==> config.mk <==
export PLATFORM = asap7
export DESIGN_NAME = fft_frame_buf_ctrl
export DESIGN_NICKNAME = d
export VERILOG_FILES = /design/src/rtl/fft_frame_buf_ctrl.sv
export SDC_FILE = /design/constraint.sdc
export NUM_CORES = 1
export LEC_CHECK = 0
export BUFFER_PORTS_ARGS = -buffer_cell BUFx3_ASAP7_75t_R
export CORE_AREA = 1 1 12.3 9.1
export CORNER = TC
export DETAILED_ROUTE_END_ITERATION = 6
export DIE_AREA = 0 0 13.3 10.1
export GPL_TIMING_DRIVEN = 1
export PLACE_DENSITY = 0.67
export RECOVER_POWER = 100
export SYNTH_ARGS = -nofsm -noshare
export SYNTH_HDL_FRONTEND = slang
export SYNTH_SLANG_ARGS = --single-unit
==> constraint.sdc <==
# times in ps, capacitances in fF
create_clock -name clk -period 310 [get_ports clk]
set_input_delay 46.5 -clock clk [delete_from_list [all_inputs] [get_ports clk]]
set_output_delay 46.5 -clock clk [all_outputs]
set_load 1 [all_outputs]
==> src/rtl/fft_frame_buf_ctrl.sv <==
// Frame sequencer for a 2**ADDR_W-entry dual-port sample RAM: fills it via port A, then replays
// it via port B through a 2-entry skid buffer. Define BITREV_EN for bit-reversed replay order.
module fft_frame_buf_ctrl #(
  parameter int WIDTH  = 11,
  parameter int ADDR_W = 6
) (
  input  logic              clk,
  input  logic              rst,
  input  logic              in_valid,
  output logic              in_ready,
  input  logic [WIDTH-1:0]  in_data,
  output logic              out_valid,
  input  logic              out_ready,
  output logic [WIDTH-1:0]  out_data,
  output logic              out_last,
  output logic              frame_done,
  output logic              ram_en_a,
  output logic              ram_we_a,
  output logic [ADDR_W-1:0] ram_addr_a,
  output logic [WIDTH-1:0]  ram_di_a,
  output logic              ram_en_b,
  output logic [ADDR_W-1:0] ram_addr_b,
  input  logic [WIDTH-1:0]  ram_do_b
);

  localparam logic [ADDR_W:0] LAST_IDX = {1'b0, {ADDR_W{1'b1}}};
  localparam logic [ADDR_W:0] ONE      = {{ADDR_W{1'b0}}, 1'b1};

  typedef enum logic {FILL = 1'b0, DRAIN = 1'b1} state_t;

  state_t           state, state_nxt;
  logic [ADDR_W:0]  wr_cnt, rd_cnt, out_cnt;
  logic [1:0]       occ, level_nxt;
  logic             in_flight, in_hs, out_hs, rd_issue, push_slot;
  logic [WIDTH-1:0] skid [2];

  function automatic logic [ADDR_W-1:0] rd_addr(input logic [ADDR_W-1:0] idx);
    logic [ADDR_W-1:0] r;
`ifdef BITREV_EN
    r = '0;
    for (int i = 0; i < ADDR_W; i++) r[i] = idx[ADDR_W-1-i];
`else
    r = idx;
`endif
    return r;
  endfunction

  assign out_valid  = (occ != 2'd0);
  assign out_data   = skid[0];
  assign out_last   = out_valid && (out_cnt == LAST_IDX);
  assign out_hs     = out_valid && out_ready;
  // Skid fill level next cycle: the in-flight read lands, the popped head leaves.
  assign level_nxt  = occ + {1'b0, in_flight} - {1'b0, out_hs};
  // Slot the landing read is written to after any pop shift (low bit of occ - pop).
  assign push_slot  = occ[0] ^ out_hs;
  assign in_hs      = ram_we_a;
  assign rd_issue   = ram_en_b;
  assign ram_en_a   = ram_we_a;
  assign ram_addr_a = wr_cnt[ADDR_W-1:0];
  assign ram_di_a   = in_data;
  assign ram_addr_b = rd_addr(rd_cnt[ADDR_W-1:0]);

  // NOTE: every signal driven here gets a default first so no latch is inferred.
  always_comb begin
    state_nxt  = state;
    in_ready   = 1'b0;
    ram_we_a   = 1'b0;
    ram_en_b   = 1'b0;
    frame_done = 1'b0;
    case (state)
      FILL: begin
        in_ready = 1'b1;
        ram_we_a = in_valid;
        if (in_valid && (wr_cnt == LAST_IDX)) state_nxt = DRAIN;
      end
      DRAIN: begin
        ram_en_b   = !rd_cnt[ADDR_W] && (level_nxt < 2'd2);
        frame_done = out_hs && out_last;
        if (frame_done) state_nxt = FILL;
      end
    endcase
  end

  // NOTE: sequential state uses non-blocking assignments only.
  always_ff @(posedge clk) begin
    if (rst) state <= FILL;
    else     state <= state_nxt;
  end

  always_ff @(posedge clk) begin
    if (rst) begin
      wr_cnt    <= '0;
      rd_cnt    <= '0;
      out_cnt   <= '0;
      occ       <= '0;
      in_flight <= 1'b0;
    end else begin
      in_flight <= rd_issue;
      occ       <= level_nxt;
      if (in_hs)    wr_cnt  <= (wr_cnt == LAST_IDX) ? '0 : wr_cnt + ONE;
      if (rd_issue) rd_cnt  <= rd_cnt + ONE;
      if (out_hs)   out_cnt <= out_cnt + ONE;
      if (frame_done) begin
        wr_cnt  <= '0;
        rd_cnt  <= '0;
        out_cnt <= '0;
      end
    end
  end

  // NOTE: skid data has no reset; occ alone decides which entries are meaningful.
  always_ff @(posedge clk) begin
    if (out_hs)    skid[0]         <= skid[1];
    if (in_flight) skid[push_slot] <= ram_do_b;
  end

endmodule

==> impl_metrics.ini, run 1 <==
[final_layout]
fin_nets = 325
layout-area-overhead-vs-synth_pct = 9.666
drive_gt1_share_pct = 32.00
antennaDiodeCount = 0
final_common_cell = DFFHQNx1
final_cell_mix = 47 x DFFHQNx1, 43 x INVx1, 30 x BUFx2

[yosys]
synth_cells = 280
ys_ff_latch = 47
yosysWarnings = 1
synth_compound_area_share_pct = 18.45
netlist.area_leader.share_pct = 39.68
yosysTopAreaCell = DFFHQNx1
synth.area.top_cells = DFFHQNx1 40%, AND3x1 7.3%, BUFx2 6.3%
seq_area_frac_synth_pct = 39.68
synth_comb_area_leader = simple AND/OR/NAND/NOR gates
synthSimpleGateAreaFrac_pct = 24.40
syn-cell-area_um2 = 34.54
avgSynthCellArea_um2 = 0.1234
synth-xor-area-share_pct = 2.322
synthDistinctLibCells = 29
synth.net_count = 306
synth_fa_ha_area_share_pct = 0

[route]
wl_per_cell_um = 1.598
postRouteAntennaNets = 0
drc_errors = 0
viasPerCell = 6.341
drtIter0Drc = 53
vias = 2270
firstDrtPassIters = 3
wl_um = 572

[global_routing]
grt_use_total_pct = 5.309
grt_max_degree = 24
overflow = 0
grt_pass1_vias = 2090
grt_pass1_wl_um = 933

[clock_tree]
clk_latency_ps = 58
htree_levels = 2
cts-root-buf = BUFx4
cts_buffers = 5
cts_max_path_buffers = 2
path_clk_slew_ps = 29
clock-sinks = 47
cts_tree = done

[setup_path]
critPathKind = reg -> out
reg2reg_slack_ps = 44
cp_slowest_cell = DFFHQNx1
end_kind = output pin
crit_chain = BUFx3 -> AO21x1 -> AO221x1 -> AND2x2 -> BUFx3
required_ps = 264
crit_arrival_ps = 249
cp_max_fo = 5
crit_top_cell = BUFx3
critPathMaxStageDelay_ps = 60
cp-start-kind = flop

[timing]
worst_pin_slew_ps = 141.5
clock.fmax_mhz = 3382
period_minus_slack_ps = 295.7
fin_setup_tns_ps = 0
setup_viol = 0
grt_setup_unrepaired = false
hold_viol_final = 0
fin_worst_skew_ps = 3.774
min_period_over_period_pct = 95.39
slew_violations = 0
maxSlewHeadroom_pct = 55.77
worst_slack_ps = 14.28
whs_ps = 5.315

[floorplan]
die-area_um2 = 134.3
rows = 29
die-width_um = 13.30
core_area_um2 = 87.95
start_util_pct = 39.27
io_pins = 67
die_y_um = 10.10

[run]
drv_cap = 0

[pwr]
total_power_w = 0.0003633
leakagePower_nw = 33.80
powerDensity_mw_per_mm2 = 9591
ir_drop_uv = 3143

[place]
dpl_worst_slack_ps = 40.59
io_buffer_count = 44
dp_hpwl_um = 439.3
place_congestion = 0.5176

[hold_path]
hold_path_class = in -> reg

[outcome]
status = finished clean
## logic make-up after synthesis
group	count (synthesis)
flip-flops	47
XOR/XNOR	5
AND/OR/NAND/NOR	90
AO/OA/AOI/OAI	55
buffers and inverters	83
## final cells by class
class	count	area (um2)
Fill cell	468	50.07
Multi-Input combinational cell	150	15.60
Sequential cell	47	13.71
Timing Repair Buffer	51	4.024
Inverter	44	1.968
Tap cell	58	1.691
Clock buffer	6	0.7144
Clock inverter	2	0.1750
## critical path, delay by kind of cell, from the launching register on
family	cells	cell delay (ps)
AO/OA/AOI/OAI	2	64
flip-flops	1	60
buffers and inverters	2	45
AND/OR/NAND/NOR	1	23
## sequential cells by signal (all words and copies together), names as in the netlist
register   cells
skid          22
out_cnt        7
rd_cnt         7
wr_cnt         7
occ            2
in_flight      1
state          1
## per-stage QoR
step                instances  cell area (um2)  util (%)
CTS                       358            38.30     43.55
global placement          348            37.25     42.36
finish                    358            37.88     43.07
global route              358            37.88     43.07
detailed placement        348            37.25     42.36
floorplan                 280            34.54         -
## where the power goes
| part | total, W | switching (W) | internal (W) |
|---|---|---|---|
| Sequential | 0.000207 | 0.00000909 | 0.000197 |
| Clock | 0.000107 | 0.0000607 | 0.0000463 |
| Combinational | 0.0000498 | 0.0000199 | 0.0000298 |
| Total | 0.000363 | 0.0000897 | 0.000274 |
## worst paths after layout
check | startpoint | end | depth (start not counted)
max | occ[1]$_SDFF_PP0_ | ram_en_b | 5
min | ram_do_b[4] | skid[0][4]$_DFFE_PP_ | 2
max reg2reg | out_cnt[0]$_SDFFE_PP0P_ | out_cnt[4]$_SDFFE_PP0P_ | 5
min reg2reg | wr_cnt[6]$_SDFFE_PP0P_ | wr_cnt[6]$_SDFFE_PP0P_ | 2
## synth_stat cells
cell type  number
OR3x1          16
OA21x2         15
BUFx2          30
INVx4           1
OR2x2           2
AOI221x1        1
AND3x1         29
AND5x1          2
NAND2x1        11
OR4x1           7
AO21x1         20
INVx1          43
OA211x2         2
BUFx3           4
DFFHQNx1       47
OR5x1           1
NOR3x1          1
XNOR2x2         3
XOR2x2          2
AOI211x1       11
BUFx6f          5
AOI21x1         2
OAI21x1         3
AND4x1          2
AND2x4          1
AO221x1         1
NOR2x1          7
AND5x2          1
AND2x2         10
## per-layer routing
| layer | vias to the layer above | global-route usage [%] | wire, um |
|---|---|---|---|
| M3 | 82 | 9.538 | 248 |
| M5 | 0 | 2.041 | 30 |
| M1 | 942 | - | - |
| M4 | 53 | 1.798 | 30 |
| M6 | 0 | 0 | 0 |
| M2 | 1193 | 12.69 | 264 |
| M7 | - | 0 | 0 |
## what timing repair did
item                       in CTS  in global routing
hold buffers                    1                  0
resized for setup               0                  0
hold endpoints to repair        1                  0
setup endpoints to repair       1                  0
setup buffers                   1                  0
Power figures use the tool's default switching activity.
==> run 2, diff against run 1 <==
--- a/config.mk
+++ b/config.mk
@@ -6,10 +6,10 @@
 export NUM_CORES = 1
 export LEC_CHECK = 0
 export BUFFER_PORTS_ARGS = -buffer_cell BUFx3_ASAP7_75t_R
-export CORE_AREA = 1 1 12.3 9.1
+export CORE_AREA = 1.5 1.5 12.8 9.6
 export CORNER = TC
 export DETAILED_ROUTE_END_ITERATION = 6
-export DIE_AREA = 0 0 13.3 10.1
+export DIE_AREA = 0 0 14.3 11.1
 export GPL_TIMING_DRIVEN = 1
 export PLACE_DENSITY = 0.67
 export RECOVER_POWER = 100
==> run 2 against run 1 <==
Effect of this change:
- via count is 2.3% higher
- worst hold slack worse by 2.0 ps
- cell area up 0.19%
- largest power group unchanged
==> impl_metrics.ini, run 2 (synthesis gave the netlist of run 1 again) <==
[outcome]
status = finished clean

[run]
drv_cap = 0

[pwr]
clkPwrFrac_pct = 28.5
leakagePower_nw = 33.93
sw_frac_of_total_pct = 25.68
p_sw_w = 0.00009199
power_frac_comb_pct = 13.9
ir_drop_uv = 3829
p_int_w = 0.0002662
seqPwrFrac_pct = 57.6
powerDensity_mw_per_mm2 = 9439

[route]
drtIter0Drc = 37
drc_errors = 0
top_layer = M5
wl_um = 603
drt-m2-wl_um = 265
viasPerCell = 6.453
wl_m4_um = 36
firstDrtPassIters = 2
vias = 2323
wl_m3_um = 269
postRouteAntennaNets = 0
wl_per_cell_um = 1.675

[clock_tree]
cts_tree = done
path_clk_slew_ps = 30
cts_max_path_buffers = 2
htree_levels = 2
cts-root-buf = BUFx4
clock-sinks = 47
cts_resized = 0
clk_latency_ps = 58
cts_buffers = 5

[setup_path]
timing.rr.start = out_cnt[1]$_SDFFE_PP0P_
cp_slowest_cell = DFFHQNx1
reg2reg_slack_ps = 39
end_kind = output pin
cp_max_fo = 16
endpoint = frame_done
required_ps = 264
critPathKind = reg -> out
crit_chain = AND2x4 -> INVx4 -> AND5x2 -> AND2x2 -> BUFx3
r2r_cells = 5
rr_endpoint = out_cnt[4]$_SDFFE_PP0P_
startpoint = occ[1]$_SDFF_PP0_
cp-start-kind = flop
critPathMaxStageDelay_ps = 59
crit_arrival_ps = 252

[timing]
period_minus_slack_ps = 298.0
maxSlewHeadroom_pct = 54.14
fin_worst_skew_ps = 3.693
worst_slack_ps = 11.97
clock.fmax_mhz = 3355
worst_pin_slew_ps = 146.8
grt_setup_unrepaired = false
min_period_over_period_pct = 96.14
setup_viol = 0
slew_violations = 0
fin_setup_tns_ps = 0
whs_ps = 3.333
hold_viol_final = 0

[floorplan]
rows = 29
die-width_um = 14.30
core_area_um2 = 88.37
die-area_um2 = 158.7
start_util_pct = 39.09
io_pins = 67
die_y_um = 11.10

[place]
dp_hpwl_um = 449
place_congestion = 0.5118
dpl_worst_slack_ps = 33.49
io_buffer_count = 44

[global_routing]
grt_pass1_wl_um = 987
grt_use_total_pct = 4.714
grt_pass1_vias = 2137
grt_max_degree = 24
overflow = 0

[hold_path]
hold_path_class = in -> reg

[final_layout]
largest_register = skid
antennaDiodeCount = 0
layout-area-overhead-vs-synth_pct = 9.878
fin_nets = 327
final_common_cell = DFFHQNx1
drive_gt1_share_pct = 32.45
largest_reg_flops = 22
final_cell_mix = 47 x DFFHQNx1, 43 x INVx1, 32 x BUFx2
run 2: per-stage QoR:
| step | util [%] | cell area, um2 | power, W | std cells |
|---|---|---|---|---|
| floorplan | - | 34.54 | 0.0002492 | 280 |
| global placement | 42.15 | 37.25 | 0.0002683 | 348 |
| detailed placement | 42.15 | 37.25 | 0.0002685 | 348 |
| CTS | 43.36 | 38.32 | 0.0003651 | 359 |
| global route | 42.95 | 37.95 | 0.0003694 | 360 |
| finish | 42.95 | 37.95 | 0.0003582 | 360 |
run 2: how the worst min path moves through the flow:
stage	cells after the start	end	slack, ps	start
5_1_grt	2	skid[0][3]$_DFFE_PP_	1	ram_do_b[3]
6_report	2	skid[0][3]$_DFFE_PP_	3	ram_do_b[3]
2_1_floorplan	1	state$_SDFF_PP0_	41	rst
3_5_place_dp	2	wr_cnt[6]$_SDFFE_PP0P_	59	wr_cnt[6]$_SDFFE_PP0P_
4_1_cts	2	skid[0][3]$_DFFE_PP_	3	ram_do_b[3]
3_3_place_gp	2	wr_cnt[6]$_SDFFE_PP0P_	59	wr_cnt[6]$_SDFFE_PP0P_
run 2: layout make-up:
type | instances | area, um2
clock inverter | 2 | 0.1895
timing repair buffer | 53 | 4.170
multi-input combinational | 150 | 15.60
sequential | 47 | 13.71
fill | 482 | 50.42
clock buffer | 6 | 0.6269
tap | 58 | 1.691
inverter | 44 | 1.968
run 2: routing by layer:
layer | track usage (%) | vias to the layer above
M3 | 8.595 | 112
M5 | 2.042 | 0
M2 | 10.94 | 1208
M1 | - | 946
M6 | 0 | 0
M7 | 0 | -
M4 | 1.446 | 57
run 2: repair_timing:
item / in CTS / in global routing
setup buffers: 2 / 1
gates cloned: 0 / 0
pin swaps: 0 / 0
endpoints found under the hold margin: 1 / 0
hold buffers: 1 / 0
setup endpoints to repair: 1 / 1
run 2: critical path: cells and delay by family (launching register included):
kind | cells | cell delay [ps]
buffers and inverters | 2 | 35
AND/OR/NAND/NOR | 3 | 97
flip-flops | 1 | 59
run 2: power groups by stage:
| stage | Sequential (W) | Clock, W | Combinational, W |
|---|---|---|---|
| after floorplan | 0.000213 | 0 | 0.0000364 |
| after global placement | 0.000214 | 0 | 0.0000544 |
| after detailed placement | 0.000214 | 0 | 0.0000546 |
| after CTS | 0.000206 | 0.000104 | 0.0000550 |
| after global routing | 0.000207 | 0.000109 | 0.0000535 |
| final | 0.000206 | 0.000102 | 0.0000499 |
